### src/rtl/code_memory_loader.sv
// Boot-time code memory loader: assembles a nibble stream into 16-bit words,
// writes them to code memory, holds the CPU fetch path and verifies a checksum.
module code_memory_loader #(
  parameter int unsigned ADDR_WIDTH = 9,
  parameter int unsigned WORD_WIDTH = 16,
  parameter int unsigned MAX_WORDS  = 512
) (
  input  logic                  clk,
  input  logic                  rst,
  input  logic                  in_start,
  input  logic [3:0]            in_nibble,
  input  logic                  in_nibble_valid,
  output logic                  out_nibble_ready,
  output logic                  out_wr_en,
  output logic [ADDR_WIDTH-1:0] out_wr_addr,
  output logic [WORD_WIDTH-1:0] out_wr_data,
  output logic                  out_cpu_hold,
  output logic                  out_done,
  output logic                  out_error,
  output logic [ADDR_WIDTH:0]   out_word_count
);

  localparam int unsigned CNT_W = ADDR_WIDTH + 1;
  localparam int unsigned LEN_W = 12;
  localparam int unsigned SUM_W = 8;

  localparam logic [2:0] IDLE  = 3'd0;
  localparam logic [2:0] LEN   = 3'd1;
  localparam logic [2:0] DATA  = 3'd2;
  localparam logic [2:0] WRITE = 3'd3;
  localparam logic [2:0] CHK   = 3'd4;
  localparam logic [2:0] DONE  = 3'd5;
  localparam logic [2:0] ERROR = 3'd6;

  logic [2:0]            state_q, state_d;
  logic [1:0]            idx_q, idx_d;
  logic [LEN_W-1:0]      len_q, len_d;
  logic [WORD_WIDTH-1:0] word_q, word_d;
  logic [SUM_W-1:0]      sum_q, sum_d;
  logic [3:0]            chk_hi_q, chk_hi_d;
  logic [CNT_W-1:0]      cnt_q, cnt_d;
  logic                  wr_en_q, wr_en_d;
  logic [ADDR_WIDTH-1:0] wr_addr_q, wr_addr_d;
  logic [WORD_WIDTH-1:0] wr_data_q, wr_data_d;
  logic                  hold_q, hold_d;
  logic                  done_q, done_d;
  logic                  error_q, error_d;
  logic                  ready_q, ready_d;
  logic                  accept_c;
  logic [CNT_W-1:0]      cnt_inc_c;

  assign accept_c  = in_nibble_valid && ready_q;
  assign cnt_inc_c = cnt_q + CNT_W'(1);

  // State and datapath registers; reset returns to IDLE with every output low.
  always_ff @(posedge clk) begin
    if (rst) begin
      state_q   <= IDLE;
      idx_q     <= '0;
      len_q     <= '0;
      word_q    <= '0;
      sum_q     <= '0;
      chk_hi_q  <= '0;
      cnt_q     <= '0;
      wr_en_q   <= 1'b0;
      wr_addr_q <= '0;
      wr_data_q <= '0;
      hold_q    <= 1'b0;
      done_q    <= 1'b0;
      error_q   <= 1'b0;
      ready_q   <= 1'b0;
    end else begin
      state_q   <= state_d;
      idx_q     <= idx_d;
      len_q     <= len_d;
      word_q    <= word_d;
      sum_q     <= sum_d;
      chk_hi_q  <= chk_hi_d;
      cnt_q     <= cnt_d;
      wr_en_q   <= wr_en_d;
      wr_addr_q <= wr_addr_d;
      wr_data_q <= wr_data_d;
      hold_q    <= hold_d;
      done_q    <= done_d;
      error_q   <= error_d;
      ready_q   <= ready_d;
    end
  end

  // Next-state and next-output logic; outputs are registered from the next state.
  always_comb begin
    state_d   = state_q;
    idx_d     = idx_q;
    len_d     = len_q;
    word_d    = word_q;
    sum_d     = sum_q;
    chk_hi_d  = chk_hi_q;
    cnt_d     = cnt_q;
    wr_en_d   = 1'b0;
    wr_addr_d = wr_addr_q;
    wr_data_d = wr_data_q;
    hold_d    = hold_q;
    done_d    = done_q;
    error_d   = error_q;

    case (state_q)
      IDLE, DONE, ERROR: begin
        if (in_start) begin
          state_d = LEN;
          hold_d  = 1'b1;
          done_d  = 1'b0;
          error_d = 1'b0;
          cnt_d   = '0;
          sum_d   = '0;
          idx_d   = '0;
          len_d   = '0;
        end
      end

      LEN: begin
        if (accept_c) begin
          len_d = {len_q[LEN_W-5:0], in_nibble};
          sum_d = sum_q + SUM_W'(in_nibble);
          if (idx_q == 2'd2) begin
            idx_d = '0;
            if ((len_d == '0) || (len_d > LEN_W'(MAX_WORDS))) begin
              state_d = ERROR;
              error_d = 1'b1;
            end else begin
              state_d = DATA;
            end
          end else begin
            idx_d = idx_q + 2'd1;
          end
        end
      end

      DATA: begin
        if (accept_c) begin
          word_d = {word_q[WORD_WIDTH-5:0], in_nibble};
          sum_d  = sum_q + SUM_W'(in_nibble);
          if (idx_q == 2'd3) begin
            idx_d     = '0;
            state_d   = WRITE;
            wr_en_d   = 1'b1;
            wr_addr_d = cnt_q[ADDR_WIDTH-1:0];
            wr_data_d = word_d;
          end else begin
            idx_d = idx_q + 2'd1;
          end
        end
      end

      // Single-cycle strobe; the count advances at the edge that ends it.
      WRITE: begin
        cnt_d = cnt_inc_c;
        if (LEN_W'(cnt_inc_c) == len_q) begin
          state_d = CHK;
        end else begin
          state_d = DATA;
        end
      end

      CHK: begin
        if (accept_c) begin
          if (idx_q == 2'd0) begin
            chk_hi_d = in_nibble;
            idx_d    = 2'd1;
          end else begin
            idx_d = '0;
            if ({chk_hi_q, in_nibble} == sum_q) begin
              state_d = DONE;
              done_d  = 1'b1;
              hold_d  = 1'b0;
            end else begin
              state_d = ERROR;
              error_d = 1'b1;
              hold_d  = 1'b1;
            end
          end
        end
      end

      default: begin
        state_d = IDLE;
      end
    endcase

    ready_d = (state_d == LEN) || (state_d == DATA) || (state_d == CHK);
  end

  assign out_nibble_ready = ready_q;
  assign out_wr_en        = wr_en_q;
  assign out_wr_addr      = wr_addr_q;
  assign out_wr_data      = wr_data_q;
  assign out_cpu_hold     = hold_q;
  assign out_done         = done_q;
  assign out_error        = error_q;
  assign out_word_count   = cnt_q;

endmodule

### config.mk
export PLATFORM = ihp-sg13g2
export DESIGN_NAME = code_memory_loader
export DESIGN_NICKNAME = d
export VERILOG_FILES = /design/src/rtl/code_memory_loader.sv
export SDC_FILE = /design/constraint.sdc
export NUM_CORES = 1
export LEC_CHECK = 0
export ABC_AREA = 1
export BUFFER_PORTS_ARGS = -buffer_cell sg13g2_buf_2
export CORE_UTILIZATION = 35
export DETAILED_ROUTE_END_ITERATION = 12
export PLACE_DENSITY_LB_ADDON = 0.2
export SYNTH_ARGS = -nofsm -noshare
export SYNTH_HDL_FRONTEND = slang
export SYNTH_SLANG_ARGS = --single-unit
### constraint.sdc
create_clock -name clk -period 3.23 [get_ports clk]
set_clock_uncertainty 0.1 [all_clocks]
set_input_delay 0.646 -clock clk [delete_from_list [all_inputs] [get_ports clk]]
set_output_delay 0.646 -clock clk [all_outputs]
set_load 0.05 [all_outputs]
# Word-level counts from Yosys, hierarchy flattened
# Cells that the tools add are included.
# op_classes
add_sub_neg	3
n_lt_le_gt_ge	1
n_eq_ne	23
mux	45
bitwise_logic	2
n_reduce_logical	26
# ops
operator	count
$mux W3	9
$mux W12	2
$pmux W12 S2	1
$pmux W10 S2	1
$ne A2 B2 Y1 const B	9
$mux W1	16
$mux W8	2
$pmux W8 S2	1
$pmux W3 S5	1
$mux W2	7
$eq A10 B12 Y1	1
$eq A3 B3 Y1 const B	4
$gt A12 B10 Y1 const B	1
$logic_not A12 Y1	1
$reduce_and A3 Y1	4
$add A10 B1 Y10 const B	1
$mux W10	1
$reduce_and A5 Y1	2
$eq A3 B2 Y1 const B	3
$add A8 B4 Y8	1
$eq A8 B8 Y1	1
$pmux W2 S4	1
$reduce_and A8 Y1	1
$reduce_bool A2 Y1	4
17 further kinds	25
# totals
register_bits	81
inputBits	8
out_inout_bits	40
word_cells	114

# Longest topological paths before layout
# Gate-level depths: netlist of run 1.
# logic_depth
depth_word	9
mapped_depth	18

# Worst setup path before layout of run 1
# OpenSTA, ideal clock, no wires.
# synth_timing
kind	input port to flip-flop
startpoint	in in_nibble[1]
endpoint	reg sum_q[7]
setup_time_ns	0.120
arrival_ns	1.602
path_slack_ns	1.408
cell_stages	13
cell_sequence	xor2_1 nand2_1 o21ai_1 nand2_1 o21ai_1 nand2_1 o21ai_1 and2_1 nand2_1 nor2_1 o21ai_1 nand3_1 nand2_1
# synth_via
elab_chain_len	3
# synth_rtl
item	line_no	rtl
start, declared	11	input logic [3:0] in_nibble,
$add A8 B4 Y8	123, 141	
$mux W8	121, 139	
$pmux W8 S2	106	case (state_q)
end signal, assigned	77	sum_q <= sum_d;
end, declared	39	logic [SUM_W-1:0] sum_q, sum_d;
# No other way between the ends. The select of a mux whose other input is x is not followed.
# A chain may end at the register's enable or synchronous reset.

# Worst setup path in the final report of run 1
# layout_timing
startpoint	in in_nibble_valid
endpoint	reg wr_addr_q[7] (netlist: out_wr_addr[7])
# layout_via
elab_chain_len	2
# layout_rtl
item	line_no	rtl
start, declared	12	input logic in_nibble_valid,
$logic_and A1 B1 Y1	52	assign accept_c = in_nibble_valid && ready_q;
$reduce_and A3 Y1 (no source line)	--	
end signal, assigned	81	wr_addr_q <= wr_addr_d;
end, declared	43	logic [ADDR_WIDTH-1:0] wr_addr_q, wr_addr_d;
# No other way between the ends.

==> run summary, run 1 <==
Routed Antenna Nets - 0
Num ports - 48
Crit-path cells - buf_2, nand2_1, nor2_1, inv_1, nor2_1, buf_1, buf_1, o21ai_1, a21oi_1
Rel. slew slack - 0.850
Initial Util - 0.357
First-pass GRT wire length - 23,700 µm
Rows - 38
R2R Setup Slk - 1.09 ns
Detailed Route Iter0 Violations - 88
Synth Flop Type - dfrbpq_1
Core box area - 0.0209 mm²
Worst skew pair latency - 0.30 ns
Syn Inst Count - 500
Ant diodes - 0
Failing checks - max-fanout violations
Status - finished, violations left
Vias in the first global route - 3,677
Fmax - 462 MHz
Register bit count reported by yosys - 81
Via count - 3,604
PortBufs - 47
Largest family of logic cells by synthesized area - simple AND/OR/NAND/NOR gates
Design area - 0.00926 mm²
CTS H-tree depth - 4
Total setup buffers inserted after CTS - 0
Largest delay share family, worst path - simple AND/OR/NAND/NOR gates
Post-synthesis xor/xnor area fraction - 0.0292
Startpoint Class - input pin
Maximum fanout along the worst path - 8
Mean post-synth cell area - 14.9 µm²
Synth Cell Area - 0.00746 mm²
CTS tree - done
WL/cell - 22.0 µm
VDD IR-drop max - 4.40 mV
CP bufs+invs - 4
Post-synthesis simple-gate area fraction - 0.192
Overall Power - 2.60 mW
RSZ-0062 raised after global routing - false
CTS Sinks - 81
Die Wd - 181 µm
Max Root-Sink Buffers - 2
DRC - 0
Slowest-stage cell, CP - nor2_1
Critical path arrival - 2.23 ns
Critical Path RT - 3.30 ns
CP endpoint kind - flip-flop
Root buffer cell - buf_8
Nets - 654
Total grt overflow - 0
Pins over their slew limit - 0
Slew @ Worst Pin - 0.375 ns
Vias per cell - 5.47
Area Overhead vs Synth - 24.1%
Die height - 181 µm
Max_cap viols - 0
Tap cell count - 0
Register area share after synthesis - 0.532
WL final - 14,500 µm
Final worst slack - 1.07 ns
Worst setup path class - input pin to flip-flop
Pwr per Cell Area - 280 mW/mm²
Min Tclk post-route - 2.16 ns
Pin count of the biggest net entering global routing - 17
Cts bufs inserted - 17
Detailed placer's ending HPWL - 11,200 µm
Final Setup Violations - 0
Fin crit share - 0.670
Placed inst area - 0.00843 mm²
Leakage - 758 nW
Fin util - 0.443
Hold-fix buffers at CTS - 0
Commonest non-fill, non-tap cells in the layout - inv_1, dfrbpq_1, tiehi
Commonest non-fill, non-tap cell in the layout - inv_1
Post-CTS resize count - 0
CP max stage delay - 0.33 ns
Final Hold Violating Endpoints - 0
Mux cell area share after synthesis - 0
CTS clk-pin slew, worst paths - 0.03 ns
Setup TNS - 0 ns
Compound-Gate Fraction of Synth Area - 0.168
Layout cell share with drive strength beyond 1 - 0.106
TritonRoute pass-1 iters - 4
Number of library cell types mapped by synthesis - 27
Post-place setup slack - 0.724 ns
Max-fanout violation count - 1
Synthesis Warnings - 1
Initial antenna violation count - 0
Die ar. - 0.0328 mm²
Hold Path Class - flip-flop to flip-flop
GR Util All Layers - 0.0624
GPL Wtd Cong - 0.470
-- area by class of cell --
type                    count  area (µm²)
clock buffers              17         749
multi-input cells         325        2900
clock inverters            15        81.6
flip-flops and latches     81        3970
inverters                  71         388
tie cells                  81         588
repair buffers             69         586
fillers                  1329       11600
-- stage by stage --
stage / hold slack [ns] / instances
finish: 0.185 / 659
global placement: 0.181 / 627
detailed placement: 0.179 / 627
CTS: 0.186 / 659
global route: 0.202 / 659
floorplan: 0.167 / 580
-- synth_stat cells, drive strengths merged, types with 4 or more instances --
library cell  count  share of area
a21oi            67          0.081
a22oi            13          0.019
buf              22          0.026
dfrbpq           81           0.53
inv              71          0.052
nand2            66          0.065
nand3            36          0.044
nor2             42          0.041
nor2b             4         0.0053
nor3             14          0.019
o21ai            54          0.066
xnor2             5         0.0097
xor2             10          0.019
-- where the power goes --
part	internal [mW]	switching (mW)
Combinational	0.0294	0.0854
Clock	0.755	0.343
Sequential	1.37	0.00790
Total	2.16	0.436
-- final timing paths --
path                                  end  cells past startpoint                    start
max           out_wr_addr[7]$_SDFFE_PP0P_                      9          in_nibble_valid
min          out_wr_data[14]$_SDFFE_PP0P_                      2  word_q[10]$_SDFFE_PP0P_
min reg2reg  out_wr_data[14]$_SDFFE_PP0P_                      2  word_q[10]$_SDFFE_PP0P_
max reg2reg   out_wr_addr[7]$_SDFFE_PP0P_                     12    state_q[1]$_SDFF_PP0_
-- state kept, by name, indices dropped and copies added (netlist names), 2 cells and up --
| signal | count |
|---|---|
| word_q | 12 |
| out_word_count | 10 |
| sum_q | 8 |
| idx_q | 2 |
| out_wr_addr | 9 |
| chk_hi_q | 4 |
| out_wr_data | 16 |
| len_q | 12 |
| state_q | 3 |
-- worst min-delay path, cell delays in order, from the launching register on --
cell	delay, ns
dfrbpq_1	0.18
inv_1	0.03
a21oi_1	0.05
-- cell families after synthesis --
family                    count (synthesis)
and+or+nand+nor                         175
AOI/OAI and AO/OA                       135
DFF                                      81
xor gates and xnor gates                 15
buffers and inverters                    93
other                                     1
-- per-layer routing --
layer	track usage	up-vias	wire length (µm)
Metal5	0	-	0
Metal1	-	1941	-
Metal3	0.0982	41	6290
Metal2	0.158	1622	8000
Metal4	0	0	232
Note: power is estimated with default switching activity, not from simulation.
==> run 2: changes to the inputs <==
clock period = 1.83 ns   (was 3.23 ns; I/O delays follow)
==> run summary, run 2 (synthesized netlist as in run 1, its figures left out) <==
Critical path arrival - 1.79 ns
Worst setup path class - flip-flop to flip-flop
Placed inst area - 0.00857 mm²
Min Tclk post-route - 1.72 ns
Final Setup Violations - 0
Fin Hold WS - 0.155 ns
PortBufs - 47
Vias in the first global route - 3,755
GR Util Metal3 - 0.0948
Tap cell count - 0
Sequential cell area - 0.00397 mm²
CP endpoint kind - flip-flop
WL/cell - 21.1 µm
Failing checks - max-fanout violations
Die ar. - 0.0328 mm²
Fmax - 581 MHz
Pin count of the biggest net entering global routing - 17
Max-fanout violation count - 1
Multi-input logic area - 0.00291 mm²
VDD IR-drop max - 5.26 mV
Total grt overflow - 0
Layout fillers - 1,346
Nets - 676
Rel. slew slack - 0.863
Detailed placer's ending HPWL - 11,300 µm
Hold Path Class - input pin to flip-flop
Status - finished, violations left
Most used routing layer - Metal2
Max Root-Sink Buffers - 2
Final Hold Violating Endpoints - 0
Initial Util - 0.357
GR Util All Layers - 0.0611
Metal2 Resource Use GR - 0.155
Routed Antenna Nets - 0
Hold-fix buffers at CTS - 0
RSZ-0062 raised after global routing - true
Die Wd - 181 µm
TritonRoute pass-1 iters - 4
R2R Setup Slk - 0.11 ns
CTS Sinks - 81
Worst skew pair latency - 0.30 ns
Maximum fanout along the worst path - 5
Cts bufs inserted - 17
Pins over their slew limit - 0
Design area - 0.00947 mm²
Via count - 3,641
First-pass GRT wire length - 23,200 µm
Num ports - 48
Startpoint Class - flip-flop
Initial antenna violation count - 0
Layout cell share with drive strength beyond 1 - 0.125
Commonest non-fill, non-tap cell in the layout - inv_1
CTS tree - done
Fin crit share - 0.940
Critical Path RT - 1.90 ns
Commonest non-fill, non-tap cells in the layout - inv_1, tiehi, dfrbpq_1
Vias per cell - 5.35
Overall Power - 4.57 mW
CTS clk-pin slew, worst paths - 0.03 ns
Die height - 181 µm
Largest register FFs - 16
Ant diodes - 0
WL final - 14,400 µm
Pwr per Cell Area - 483 mW/mm²
Root buffer cell - buf_8
Area Overhead vs Synth - 26.8%
Max_cap viols - 0
GPL Wtd Cong - 0.483
Core box area - 0.0209 mm²
Leakage - 744 nW
Rows - 38
Detailed Route Iter0 Violations - 195
Routing usage on Metal4 - 0.00205
DRC - 0
CTS H-tree depth - 4
Slew @ Worst Pin - 0.342 ns
==> run 2: cell count changes in the layout (fill, tap and decap cells not counted), sizes merged <==
| cell | before | now |
|---|---|---|
| buf | 86 | 108 |
==> run 2: final timing paths <==
check                                 start                          end  cells after the start
max          out_word_count[1]$_SDFFE_PP0P_  out_nibble_ready$_SDFF_PP0_                     12
min reg2reg          out_error$_SDFFE_PP0P_       out_error$_SDFFE_PP0P_                      2
min                                     rst         out_wr_en$_SDFF_PP0_                      2
max reg2reg  out_word_count[1]$_SDFFE_PP0P_  out_nibble_ready$_SDFF_PP0_                     12
==> run 2: area by class of cell <==
| type | count | share of cell area |
|---|---|---|
| inverters | 71 | 0.0412 |
| clock inverters | 15 | 0.00862 |
| flip-flops and latches | 81 | 0.420 |
| repair buffers | 91 | 0.0816 |
| tie cells | 81 | 0.0621 |
| multi-input cells | 325 | 0.308 |
| clock buffers | 17 | 0.0791 |
==> run 2: where the power goes <==
part / switching, mW / total [mW] / internal, mW
clock network: 0.589 / 1.92 / 1.33
logic: 0.152 / 0.210 / 0.0580
registers: 0.0138 / 2.44 / 2.43
total: 0.755 / 4.57 / 3.82
==> run 2: layer usage <==
metal   vias up  wire length [µm]
Metal5        -                 0
Metal1     1987                 -
Metal4        0               357
Metal3       60              6220
Metal2     1594              7790
==> run 2: what timing repair did <==
item | 4_1_cts | 5_1_grt
setup endpoints to repair | 0 | 3
hold endpoints to repair | 0 | 0
gates resized for setup | 0 | 8
setup buffers | 0 | 5
==> run 2: critical path, stage by stage, from the launching register on <==
cell and delay (ns):
dfrbpq_2 0.21, nand2_2 0.08, nor3_2 0.14, nand3_1 0.16, nor2_2 0.09, nand3_1 0.08
buf_4 0.10, xor2_1 0.11, xor2_1 0.14, nand3_1 0.15, nand3_1 0.09, nor2_1 0.05
nor3_2 0.08
==> run 2: per-stage QoR <==
step	setup WS (ns)	util	cells	TNS (ns)
3_3_place_gp	0.0404	0.410	644	0
3_5_place_dp	0.0276	0.410	644	0
4_1_cts	0.0759	0.450	676	0
2_1_floorplan	0.0166	-	580	0
6_report	0.109	0.453	681	0
5_1_grt	-0.0599	0.453	681	-0.0599
==> run 3: changes to the inputs <==
CTS_CLUSTER_SIZE = 4   (was not set)
RECOVER_POWER = 100   (was not set)
==> run summary, run 3 (synthesized netlist as in run 1, its figures left out) <==
WL/cell - 21.0 µm
Largest register FFs - 16
CTS H-tree depth - 4
CP endpoint kind - flip-flop
Rel. slew slack - 0.863
Via count - 3,629
Layout fillers - 1,355
Detail Route Metal4 WL - 360 µm
Die Wd - 181 µm
Worst min-delay path startpoint - rst
CP max stage delay - 0.21 ns
Pin count of the biggest net entering global routing - 17
Detailed Route Iter0 Violations - 212
Vias in the first global route - 3,755
WL final - 14,300 µm
Initial antenna violation count - 0
Slowest-stage cell, CP - dfrbpq_2
Final Instance Count excl. Fillers - 681
Pwr per Cell Area - 486 mW/mm²
Most used cell, CP - nand3_1
Pins over their slew limit - 0
Fmax - 581 MHz
GR Util Metal3 - 0.0948
Metal2 Resource Use GR - 0.155
Total grt overflow - 0
Overall Power - 4.57 mW
Failing checks - max-fanout violations
Commonest non-fill, non-tap cells in the layout - inv_1, tiehi, dfrbpq_1
Placed Cells - 644
R2R cell count - 12
Worst Hold End - out_wr_en$_SDFF_PP0_
Cts bufs inserted - 17
Min Tclk post-route - 1.72 ns
Core box area - 0.0209 mm²
Hold Path Class - input pin to flip-flop
Final worst slack - 0.109 ns
Final Setup Violations - 0
Slew @ Worst Pin - 0.342 ns
Area Overhead vs Synth - 26.0%
Rows - 38
Fin Hold WS - 0.155 ns
Final Hold Violating Endpoints - 0
Most used routing layer - Metal2
Commonest non-fill, non-tap cell in the layout - inv_1
Tap cell count - 0
Layout cell share with drive strength beyond 1 - 0.0749
Num ports - 48
Die height - 181 µm
Initial Util - 0.357
Root buffer cell - buf_8
CTS Sinks - 81
Leakage - 743 nW
Ant diodes - 0
Nets - 676
Critical Path RT - 1.90 ns
Worst r2r src - out_word_count[1]$_SDFFE_PP0P_
Reg2reg end - out_nibble_ready$_SDFF_PP0_
Hold Crit Depth - 2
Detailed placer's ending HPWL - 11,300 µm
Status - finished, violations left
Crit-path cells - nand2_2, nor3_2, nand3_1, nor2_2, nand3_1, buf_4, xor2_1, xor2_1, nand3_1, nand3_1, nor2_1, nor3_2
Vias per cell - 5.33
Post-place setup slack - 0.0276 ns
Metal3 WL - 6190 µm
Max Root-Sink Buffers - 2
WL Metal2 - 7730 µm
Worst skew pair latency - 0.30 ns
Critical path arrival - 1.79 ns
Critical path origin - out_word_count[1]$_SDFFE_PP0P_
VDD IR-drop max - 5.13 mV
First-pass GRT wire length - 23,200 µm
Worst setup path class - flip-flop to flip-flop
Routed Antenna Nets - 0
GR Util All Layers - 0.0611
PortBufs - 47
Max-fanout violation count - 1
DRC - 0
Design area - 0.00941 mm²
Routing usage on Metal4 - 0.00205
CTS clk-pin slew, worst paths - 0.03 ns
Die ar. - 0.0328 mm²
Startpoint Class - flip-flop
Hold-fix buffers at CTS - 0
Max_cap viols - 0
CTS tree - done
TritonRoute pass-1 iters - 4
RSZ-0062 raised after global routing - true
GPL Wtd Cong - 0.483
Maximum fanout along the worst path - 5
Placed inst area - 0.00857 mm²
Fin crit share - 0.940
R2R Setup Slk - 0.11 ns
## run 3: final cells by class
type                    instances  area, µm²  share of cell area
clock inverters                15       81.6             0.00868
repair buffers                 91        711              0.0756
multi-input cells             325       2910               0.310
tie cells                      81        588              0.0625
clock buffers                  17        749              0.0797
flip-flops and latches         81       3970               0.422
inverters                      71        390              0.0415
## run 3: what timing repair did
action | in CTS | in global routing
resized for setup | 0 | 8
setup buffers | 0 | 5
endpoints found under the setup margin | 0 | 3
## run 3: worst max path at each step
stage          slack (ns)                           to  cells after the start
6_report             0.11  out_nibble_ready$_SDFF_PP0_                     12
5_1_grt             -0.06  out_nibble_ready$_SDFF_PP0_                     12
4_1_cts              0.08  out_nibble_ready$_SDFF_PP0_                     12
3_5_place_dp         0.03        sum_q[7]$_SDFFE_PP0P_                     14
3_3_place_gp         0.04  out_wr_addr[2]$_SDFFE_PP0P_                      9
2_1_floorplan        0.02  out_nibble_ready$_SDFF_PP0_                     13
## run 3: per-layer routing
layer | vias up | part of all wire
Metal1 | 1988 | -
Metal4 | 0 | 0.025
Metal3 | 58 | 0.43
Metal2 | 1583 | 0.54
Metal5 | - | 0
## run 3: through the flow
step,util,TNS [ns]
2_1_floorplan,-,0
3_3_place_gp,0.410,0
3_5_place_dp,0.410,0
4_1_cts,0.450,0
5_1_grt,0.450,-0.0598
6_report,0.450,0
## run 3: critical path, delay by kind of cell, from the launching register on
kind / cells / cell delay (ns)
flip-flops: 1 / 0.21
buffers and inverters: 1 / 0.10
AND/OR/NAND/NOR: 9 / 0.92
XOR/XNOR: 2 / 0.25
## run 3: power by group
group	switching, mW	internal, mW
Sequential	0.0138	2.43
Combinational	0.152	0.0563
Clock	0.589	1.33
Total	0.755	3.81
